<file path="config.mk">
export PLATFORM = asap7
export DESIGN_NAME = sign_extend_unit
export DESIGN_NICKNAME = d
export VERILOG_FILES = /design/src/rtl/sign_extend_unit.sv
export SDC_FILE = /design/constraint.sdc
export NUM_CORES = 1
export LEC_CHECK = 0
export ABC_CLOCK_PERIOD_IN_PS = 300
export BUFFER_PORTS_ARGS = -buffer_cell BUFx2_ASAP7_75t_R
export CORE_ASPECT_RATIO = 1.2
export CORE_MARGIN = 2
export CORE_UTILIZATION = 54
export CORNER = BC
export DETAILED_ROUTE_END_ITERATION = 12
export PLACE_DENSITY = 0.87
export SLEW_MARGIN = 10
export SYNTH_ARGS = -nofsm -noshare
export SYNTH_HDL_FRONTEND = slang
export SYNTH_SLANG_ARGS = --single-unit
export TNS_END_PERCENT = 10
</file>
<file path="constraint.sdc">
# times in ps, capacitances in fF
create_clock -name clk -period 300 [get_ports clk]
set_input_delay 60 -clock clk [delete_from_list [all_inputs] [get_ports clk]]
set_output_delay 60 -clock clk [all_outputs]
set_load 2 [all_outputs]
</file>
<file path="src/rtl/sign_extend_unit.sv">
// Widens an instruction immediate: combinational result (zero latency) plus a
// one-cycle registered copy with valid flag; no backpressure, accepts every cycle.
module sign_extend_unit #(
  parameter int IN_W  = 16,
  parameter int OUT_W = 32
) (
  input  logic             clk,
  input  logic             rst,
  input  logic [IN_W-1:0]  imm,
  input  logic [1:0]       mode,
  input  logic             in_valid,
  output logic [OUT_W-1:0] ext_comb,
  output logic [OUT_W-1:0] ext_q,
  output logic             out_valid,
  output logic             neg_q
);

  localparam int PAD_W = OUT_W - IN_W;

  localparam logic [1:0] MODE_SIGN   = 2'b00;
  localparam logic [1:0] MODE_ZERO   = 2'b01;
  localparam logic [1:0] MODE_BRANCH = 2'b10;
  localparam logic [1:0] MODE_UPPER  = 2'b11;

  logic [OUT_W-1:0] sext;
  logic [OUT_W-1:0] zext;
  logic [OUT_W-1:0] bext;
  logic [OUT_W-1:0] uext;

  logic [OUT_W-1:0] ext_d;
  logic             neg_d;
  logic             out_valid_d;
  logic [OUT_W-1:0] ext_reg_q;
  logic             neg_reg_q;
  logic             out_valid_q;

  assign sext = {{PAD_W{imm[IN_W-1]}}, imm};
  assign zext = {{PAD_W{1'b0}}, imm};
  // Branch offsets are word-aligned; the two top bits of the sign-extended value fall off.
  assign bext = {sext[OUT_W-3:0], 2'b00};
  assign uext = {imm, {PAD_W{1'b0}}};

  always_comb begin
    ext_comb = sext;
    case (mode)
      MODE_SIGN:   ext_comb = sext;
      MODE_ZERO:   ext_comb = zext;
      MODE_BRANCH: ext_comb = bext;
      MODE_UPPER:  ext_comb = uext;
      default:     ext_comb = sext;
    endcase
  end

  always_comb begin
    ext_d       = ext_reg_q;
    neg_d       = neg_reg_q;
    out_valid_d = 1'b0;
    if (in_valid) begin
      ext_d       = ext_comb;
      neg_d       = ext_comb[OUT_W-1];
      out_valid_d = 1'b1;
    end
  end

  always_ff @(posedge clk) begin
    if (rst) begin
      ext_reg_q   <= '0;
      neg_reg_q   <= 1'b0;
      out_valid_q <= 1'b0;
    end else begin
      ext_reg_q   <= ext_d;
      neg_reg_q   <= neg_d;
      out_valid_q <= out_valid_d;
    end
  end

  assign ext_q     = ext_reg_q;
  assign neg_q     = neg_reg_q;
  assign out_valid = out_valid_q;

endmodule

</file>
# Yosys cells after proc, flatten, opt, wreduce, memory -nomap -nowiden
# Index checks and enable logic that the tools add are counted.
# W data, S select, Z words.
# word_totals
regBits	34
inputBits	21
# op_classes
eq_ne	3
mux	2
reduce_logical	1
# op_table
op	count
$pmux W32 S4	1
$eq A2 B2 Y1 const B	2
$eq A2 B1 Y1 const B	1
$logic_not A2 Y1	1
$mux W1	1

# Longest topological paths before layout
# Gate-level depths: netlist of run 1.
# depth
word_depth	2
mapped_depth	5
mapped_depth_nobuf	3

# Least setup slack after synthesis of run 1
# OpenSTA, ideal clock, no wires.
# synth_path
kind	input port to output port
from	input mode[1]
to	output ext_comb[17]
arrival_ps	135.6
required_ps	240.0
path_slack_ps	104.4
cell_stages	5
path_cell_list	BUFx6f -> AND2x4 -> BUFx6f -> AOI22x1 -> INVx1
# synth_via
elab_chain_cells	2
word_cells_on_any_way	5
classes_between	eq/ne: 3; mux: 1; reduce/logical: 1
# synth_lines
item	line	rtl
start: declaration	10	input logic [1:0] mode,
$eq A2 B2 Y1 (tied with other cells)	45	case (mode)
$pmux W32 S4 (*)	45	
end: declaration	12	output logic [OUT_W-1:0] ext_comb,
# Every way passes the cells marked *; elsewhere a longest branch is shown, timed or not.

# Worst setup path after layout of run 1
# layout_path
from	input mode[0]
to	output ext_comb[15]
# The elaborated chain is that of the path after synthesis.

==> impl_metrics.tcl, run 1 <==
set metrics [dict create \
    hold_viol_final 0 \
    grt_remaining_overflow 0 \
    post-cts-setup-buffer-count 0 \
    placement.io_buffers 86 \
    drt_iter0_markers 60 \
    viasPerCell 6.25 \
    maxCapViolations 0 \
    synthTopCellsByArea "DFFHQNx1, OA31x2, INVx1" \
    fmax_mhz 4010 \
    slew_headroom_pct 66.4 \
    period_minus_slack_ps 249 \
    cts_buffers 5 \
    syn_area_sq_um 28.9 \
    grt_pass1_vias 2204 \
    rows 29 \
    r2r_cells 3 \
    fin_skew_ps 0 \
    worst_pin_slew_ps 108 \
    cts_hold_buf 0 \
    ys_seq_elements 33 \
    post_synth_inst_count 235 \
    finalSetupTns_ps 0 \
    r2r_end "ext_q[14]" \
    r2r_setup_slack_ps 210 \
    setup_viol 0 \
    critPathMaxFanout 34 \
    yosysUniqueCellTypes 20 \
    outcome "completed" \
    final_util_pct 69.6 \
    ioPinCount 87 \
    path_class "primary input to output port" \
    dp_hpwl_um 588 \
    drc 0 \
    worst_ep_required_time_ps 240 \
    layout.nets 332 \
    synth_seq_area_share_pct 33.4 \
    whs_endpoint "ext_q[25]" \
    hold_depth 3 \
    grt_start_max_net_pins 35 \
    crit_top_cell "BUFx2" \
    hold_start "imm[9]" \
    start_util_pct 55.9 \
    synth_nets 256 \
    cts_resized 0 \
    detail-route-antenna-nets 0 \
    grt_pass1_wl_um 1110 \
    cts.path.max_buffers 2 \
    cellPowerDensity_nw_per_um2 11200 \
    grt_use_total_pct 6.82 \
    synth_top_area_share_pct 33.4 \
    gp_congestion 0.528 \
    root_buffer "BUFx2" \
    crit_chain "BUFx2, INVx2, AND3x1, OR2x2, BUFx2" \
    die_area_sq_um 128 \
    die_h_um 12.0 \
    ys.flop_type "DFFHQNx1" \
    cp_slowest_cell "INVx2" \
    cp-end-kind "output port" \
    critical_path_arrival_ps 189 \
    wl_per_cell_um 1.98 \
    synth_warnings 1 \
    design.core.area_sq_um 51.6 \
    hold_path_class "primary input to register" \
    synth.avg_cell_area_sq_um 0.123 \
    yosysTopAreaCell "DFFHQNx1" \
    tritoncts "done" \
    vias 2307 \
    ir_worst_vdd_v 0.00298 \
    drive_gt1_share_pct 53.7 \
    synth_most_common_cell "INVx1" \
    wl_um 732 \
    rsz0062_at_grt "false" \
    slew_violations 0 \
    cts_sinks 33 \
    worstReg2RegStart "ext_q[14]" \
    firstDrtPassIters 3 \
    die-width_um 10.7 \
    finalCritPeriodShare_pct 83.1 \
    synthTopCellsByCount "INVx1, DFFHQNx1, AND2x2, AO21x1, OA21x2" \
    p_leak_nw 20.3 \
    startpoint_type "primary input" \
    max_stage_delay_ps 46 \
    area_delta_synth_final_pct 24.5 \
    diodes 0 \
    htree_levels 2 \
    async_flop_share_pct 0 \
    clk_latency_ps 37 \
    cts.reportedPaths.clkPinSlew_ps 22 \
]
[flip-flops by register name, summed over array words and instances, names as in the netlist]
| name | cells |
|---|---|
| out_valid | 1 |
| ext_q | 32 |
[cell type report]
| type | instances | area [sq um] |
|---|---|---|
| clock buffer | 7 | 0.554 |
| tap | 58 | 1.69 |
| multi-input combinational | 133 | 15.4 |
| timing repair buffer | 88 | 6.44 |
| sequential | 33 | 9.62 |
| inverter | 50 | 2.22 |
| fill | 284 | 15.7 |
[worst max path at each step]
stage	startpoint	endpoint	slack, ps	cells past startpoint
after floorplan	mode[1]	ext_comb[17]	104	5
after global routing	mode[0]	ext_comb[8]	48	5
final	mode[0]	ext_comb[15]	51	5
after global placement	mode[0]	ext_comb[9]	53	5
after CTS	mode[0]	ext_comb[4]	53	5
after detailed placement	mode[0]	ext_comb[4]	53	5
[per-layer routing]
metal,GRT usage [%],wire length [um],vias up,share of wire [%]
M7,0,0,-,0
M6,0,0,0,0
M5,2.82,49,0,6.7
M4,4.96,105,54,14
M3,13.4,345,158,47
M2,12.4,231,1177,32
M1,-,-,918,-
[power by group]
group	switching (W)	internal (W)	leakage, nW
Clock	0.0000554	0.0000347	0.348
Sequential	0.00000497	0.000177	5.30
Combinational	0.0000692	0.0000621	14.6
[cell usage in the layout, fill, tap and decap left out]
master    count
NAND2x1       3
BUFx3         2
AND2x2       19
AOI22x1      13
OR2x2        14
AOI21x1      13
OA211x2       4
INVx1        48
OA31x2       14
DFFHQNx1     33
AND2x4        1
INVx2         2
AO21x1       18
AND4x1        1
BUFx4f        1
AND3x1       14
BUFx2        92
AO221x1       1
OA21x2       16
AO211x2       2
[kinds of logic (layout without fill, tap and decap cells)]
family	Yosys count	after routing	synth area share [%]
AO/OA/AOI/OAI	81	81	37.3
buffers and inverters	69	145	13.3
AND/OR/NAND/NOR	52	52	16.0
flip-flops	33	33	33.4
[worst max-delay path: cells and delay by family]
family	cells	cell delay [ps]
AND/OR/NAND/NOR	2	48
buffers and inverters	3	75
[through the flow]
stage	cell area, sq um	std cells	setup WS, ps	hold WS, ps	total power [W]
final	35.9	369	50.6	40.5	0.000403
after floorplan	28.9	235	104	43.5	0.000280
after global routing	35.9	369	47.9	39.4	0.000415
after global placement	35.4	362	53.1	44.6	0.000319
after detailed placement	35.4	362	52.6	45.6	0.000321
after CTS	35.9	369	53.0	40.2	0.000405
(Power assumes the default switching activity.)
==> run 2: changes to the inputs <==
--- a/config.mk
+++ b/config.mk
@@ -5,14 +5,15 @@
 export SDC_FILE = /design/constraint.sdc
 export NUM_CORES = 1
 export LEC_CHECK = 0
-export ABC_CLOCK_PERIOD_IN_PS = 300
+export ABC_AREA = 1
+export ABC_CLOCK_PERIOD_IN_PS = 230
 export BUFFER_PORTS_ARGS = -buffer_cell BUFx2_ASAP7_75t_R
 export CORE_ASPECT_RATIO = 1.2
 export CORE_MARGIN = 2
-export CORE_UTILIZATION = 54
+export CORE_UTILIZATION = 49
 export CORNER = BC
 export DETAILED_ROUTE_END_ITERATION = 12
-export PLACE_DENSITY = 0.87
+export PLACE_DENSITY = 0.81
 export SLEW_MARGIN = 10
 export SYNTH_ARGS = -nofsm -noshare
 export SYNTH_HDL_FRONTEND = slang
==> constraint.sdc (replaced) <==
# times in ps, capacitances in fF
create_clock -name clk -period 230 [get_ports clk]
set_input_delay 46 -clock clk [delete_from_list [all_inputs] [get_ports clk]]
set_output_delay 46 -clock clk [all_outputs]
set_load 2 [all_outputs]
==> run 2 against run 1 <==
Net effect: register-to-register slack got worse by 62 ps; clock skew did not move; non-clock buffer count unchanged; critical path depth increased by 1; combinational power is 21% higher; clock power up 100%; final cell count decreased by 1.4%; core utilization fell by 4.2 points; worst setup slack got worse by 31 ps; sequential share of layout area rose by 1.7 points; global-route usage fell by 0.49 points; critical endpoint is now ext_comb[2]; largest power group unchanged.
==> impl_metrics.tcl, run 2 <==
set metrics [dict create \
    drive_gt1_share_pct 38.9 \
    placement.io_buffers 86 \
    synthTopCellsByCount "INVx1, AOI21x1, DFFHQNx1, AO21x1" \
    dp_hpwl_um 551 \
    post-cts-setup-buffer-count 0 \
    cts_sinks 33 \
    rsz0062_at_grt "false" \
    maxCapViolations 0 \
    start_util_pct 51.0 \
    finalCritPeriodShare_pct 91.5 \
    synth.avg_cell_area_sq_um 0.116 \
    die_h_um 12.0 \
    fmax_mhz 4750 \
    rows 29 \
    synth_warnings 1 \
    r2r_cells 2 \
    synth_seq_area_share_pct 36.6 \
    p_leak_nw 16.9 \
    largest_register_ff_count 32 \
    startpoint_type "primary input" \
    detail-route-antenna-nets 0 \
    critical_path_arrival_ps 164 \
    grt_start_max_net_pins 36 \
    layout.nets 326 \
    route.m4.wl_um 90 \
    worst_ep_required_time_ps 184 \
    hold_viol_final 0 \
    slew_headroom_pct 65.2 \
    ioPinCount 87 \
    vias 2056 \
    dp_slack_ps 21.9 \
    cts_hold_buf 0 \
    hold_depth 3 \
    fin_skew_ps 0 \
    firstDrtPassIters 4 \
    worst_pin_slew_ps 111 \
    cts.path.max_buffers 2 \
    critPathMaxFanout 13 \
    grt_use_total_pct 6.33 \
    wl_per_cell_um 1.84 \
    cts_buffers 5 \
    ys_seq_elements 33 \
    stdcell_count 364 \
    m2Wirelength_um 232 \
    grt_pass1_vias 2052 \
    wl_um 671 \
    yosysTopAreaCell "DFFHQNx1" \
    top_layer "M5" \
    wl_m3_um 324 \
    layout_commonest_cell "BUFx2" \
    synth_most_common_cell "INVx1" \
    post_synth_inst_count 226 \
    path_class "primary input to output port" \
    die_area_sq_um 129 \
    dp.cells 356 \
    drt_iter0_markers 20 \
    clk_latency_ps 38 \
    grt_remaining_overflow 0 \
    die-width_um 10.7 \
    synthTopCellsByArea "DFFHQNx1, AOI21x1, AO21x1" \
    htree_levels 2 \
    tritoncts "done" \
    hold_path_class "primary input to register" \
    cellPowerDensity_nw_per_um2 17100 \
    slew_violations 0 \
    setup_viol 0 \
    final_cell_mix "BUFx2, INVx1, AOI21x1" \
    period_minus_slack_ps 210 \
    gp_congestion 0.539 \
    cts.reportedPaths.clkPinSlew_ps 26 \
    grt_pass1_wl_um 1040 \
    ys.flop_type "DFFHQNx1" \
    viasPerCell 5.65 \
    drc 0 \
    area_delta_synth_final_pct 28.1 \
    diodes 0 \
    finalSetupTns_ps 0 \
    syn_area_sq_um 26.3 \
    synth_nets 247 \
    cts_resized 0 \
    async_flop_share_pct 0 \
    cp-end-kind "output port" \
    yosysUniqueCellTypes 17 \
    setup_ws_ps 19.6 \
    root_buffer "BUFx2" \
    synth_top_area_share_pct 36.6 \
    ir_worst_vdd_v 0.00414 \
    design.core.area_sq_um 51.6 \
    outcome "completed" \
    total_power_w 0.000578 \
]
-- run 2: path summary, 6_finish.rpt --
path | from | slack [ps] | endpoint
min reg2reg | ext_q[16] | 46 | ext_q[16]
max reg2reg | ext_q[2] | 148 | ext_q[2]
max | mode[1] | 20 | ext_comb[2]
min | imm[1] | 24 | ext_q[3]
-- run 2: report_power, final --
part	leakage (nW)	switching (W)	total [W]	internal (W)
Sequential	5.30	0.00000851	0.000240	0.000231
Combinational	10.8	0.0000942	0.000159	0.0000643
Clock	0.810	0.0000806	0.000180	0.0000996
-- run 2: final cells by class --
class / count / area (sq um)
Clock buffer: 7 / 0.919
Clock inverter: 1 / 0.0729
Fill cell: 287 / 17.9
Inverter: 72 / 3.47
Multi-Input combinational cell: 105 / 11.5
Sequential cell: 33 / 9.62
Tap cell: 58 / 1.69
Timing Repair Buffer: 88 / 6.44
-- run 2: per-layer routing --
| layer | track usage [%] | up-vias |
|---|---|---|
| M7 | 0 | - |
| M6 | 0 | 0 |
| M5 | 2.07 | 0 |
| M4 | 4.42 | 47 |
| M3 | 12.8 | 142 |
| M2 | 11.7 | 1013 |
| M1 | - | 854 |
-- run 2: worst max-delay path: stages --
cell and delay [ps]:
BUFx2 25, INVx8 12, NOR2x2 26, AOI22x1 27
INVx2 7, BUFx2 16
-- run 2: stage by stage --
step | utilization [%] | cell area [sq um] | hold WS (ps)
floorplan | - | 26.3 | 44.0
global placement | 63.5 | 32.7 | 45.1
detailed placement | 63.5 | 32.7 | 45.2
CTS | 65.4 | 33.7 | 22.9
global route | 65.4 | 33.7 | 21.5
finish | 65.4 | 33.7 | 24.0
-- run 2: logic make-up after synthesis --
family / after synthesis / synth area share (%)
compound gates: 94 / 39.4
simple gates: 11 / 4.32
flops: 33 / 36.6
buf+inv: 88 / 19.7
==> run 3: changes to the inputs <==
--- a/config.mk
+++ b/config.mk
@@ -14,6 +14,7 @@
 export CORNER = BC
 export DETAILED_ROUTE_END_ITERATION = 12
 export PLACE_DENSITY = 0.81
+export RECOVER_POWER = 25
 export SLEW_MARGIN = 10
 export SYNTH_ARGS = -nofsm -noshare
 export SYNTH_HDL_FRONTEND = slang
==> run 3 against run 2 <==
Net effect: first-iteration DRC count is the same; critical endpoint unchanged; worst hold slack is the same; non-clock buffer count is the same; power barely moved.
==> impl_metrics.tcl, run 3 (synthesis gave the netlist of run 2 again) <==
set metrics [dict create \
    outcome "completed" \
    crit_chain "BUFx2, INVx8, NOR2x2, AOI22x1, INVx2, BUFx2" \
    cellPowerDensity_nw_per_um2 17200 \
    drive_gt1_share_pct 38.6 \
    max_stage_delay_ps 27 \
    area_delta_synth_final_pct 28.1 \
    p_leak_nw 16.9 \
    worst_pin_slew_ps 198 \
    power_switching_w 0.000183 \
    start_util_pct 51.0 \
    cts.path.max_buffers 2 \
    path_class "primary input to output port" \
    internal_power_w 0.000395 \
    vias 2056 \
    diodes 0 \
    seq_area_sq_um 9.62 \
    cts.reportedPaths.clkPinSlew_ps 26 \
    die_area_sq_um 129 \
    rsz0062_at_grt "false" \
    grt_start_max_net_pins 36 \
    setup_viol 0 \
    drc 0 \
    clk_latency_ps 38 \
    wl_per_cell_um 1.84 \
    cts_resized 0 \
    post-cts-setup-buffer-count 0 \
    rows 29 \
    whs_ps 24.0 \
    dp_hpwl_um 551 \
    placement.io_buffers 86 \
    maxCapViolations 0 \
    crit_top_cell "BUFx2" \
    critical_path_arrival_ps 164 \
    multiInputGateArea_sq_um 11.5 \
    die_h_um 12.0 \
    p_clk_share_pct 31.2 \
    grt_pass1_wl_um 1040 \
    final_cell_mix "BUFx2, INVx1, AOI21x1" \
    dp.cells 356 \
    worst_ep_required_time_ps 184 \
    ir_worst_vdd_v 0.00414 \
    tritoncts "done" \
    cts_buffers 5 \
    htree_levels 2 \
    layout.nets 326 \
    setup_ws_ps 19.6 \
    cts_sinks 33 \
    layout_commonest_cell "BUFx2" \
    hold_viol_final 0 \
    combPwrFrac_pct 27.5 \
    wl_um 671 \
    startpoint_type "primary input" \
    cp_slowest_cell "AOI22x1" \
    dp_slack_ps 21.9 \
    cp-end-kind "output port" \
    die-width_um 10.7 \
    grt_pass1_vias 2052 \
    finalSetupTns_ps 0 \
    stdcell_count 364 \
    grt_remaining_overflow 0 \
    p_seq_share_pct 41.4 \
    cts_hold_buf 0 \
    grt_use_total_pct 6.33 \
    fillers 287 \
    fmax_mhz 4750 \
    viasPerCell 5.65 \
    sw_frac_of_total_pct 31.7 \
    fin_skew_ps 0 \
    root_buffer "BUFx2" \
    critPathMaxFanout 13 \
    largest_register_ff_count 32 \
    ioPinCount 87 \
    design.core.area_sq_um 51.6 \
    firstDrtPassIters 4 \
    hold_path_class "primary input to register" \
    gp_congestion 0.539 \
    drt_iter0_markers 20 \
    detail-route-antenna-nets 0 \
    period_minus_slack_ps 210 \
    slew_headroom_pct 38.1 \
    slew_violations 0 \
    finalCritPeriodShare_pct 91.5 \
]
-- run 3: routing by layer --
metal | GRT usage (%) | wire length (um)
M5 | 2.07 | 23
M3 | 12.8 | 324
M6 | 0 | 0
M4 | 4.42 | 90
M7 | 0 | 0
M2 | 11.7 | 232
-- run 3: power groups by stage --
stage	Combinational [W]	Clock [W]	Sequential, W
floorplan	0.000108	0	0.000247
global placement	0.000160	0	0.000247
detailed placement	0.000161	0	0.000248
CTS	0.000161	0.000181	0.000240
global route	0.000167	0.000189	0.000241
finish	0.000159	0.000180	0.000240
-- run 3: final cells by class --
cell class	count	share of cell area (%)
Timing Repair Buffer	88	19.1
Tap cell	58	5.02
Clock inverter	1	0.216
Sequential cell	33	28.5
Inverter	72	10.3
Clock buffer	7	2.72
Multi-Input combinational cell	105	34.1
-- run 3: worst paths after layout --
| check | from | end | slack [ps] | depth (start not counted) |
|---|---|---|---|---|
| worst min register to register | ext_q[16] | ext_q[16] | 46 | 2 |
| worst max-delay path | mode[1] | ext_comb[2] | 20 | 6 |
| worst max register to register | ext_q[2] | ext_q[2] | 148 | 2 |
| worst min-delay path | imm[1] | ext_q[3] | 24 | 3 |
-- run 3: critical path, delay by kind of cell --
family                 cells  cell delay [ps]
AOI/OAI and AO/OA          1               27
and+or+nand+nor            1               26
buffers and inverters      4               59
-- run 3: through the flow --
stage / total power, W / utilization [%] / area (sq um)
finish: 0.000579 / 65.3 / 33.7
global route: 0.000597 / 65.3 / 33.7
CTS: 0.000582 / 65.4 / 33.7
detailed placement: 0.000408 / 63.5 / 32.7
global placement: 0.000407 / 63.5 / 32.7
floorplan: 0.000355 / - / 26.3
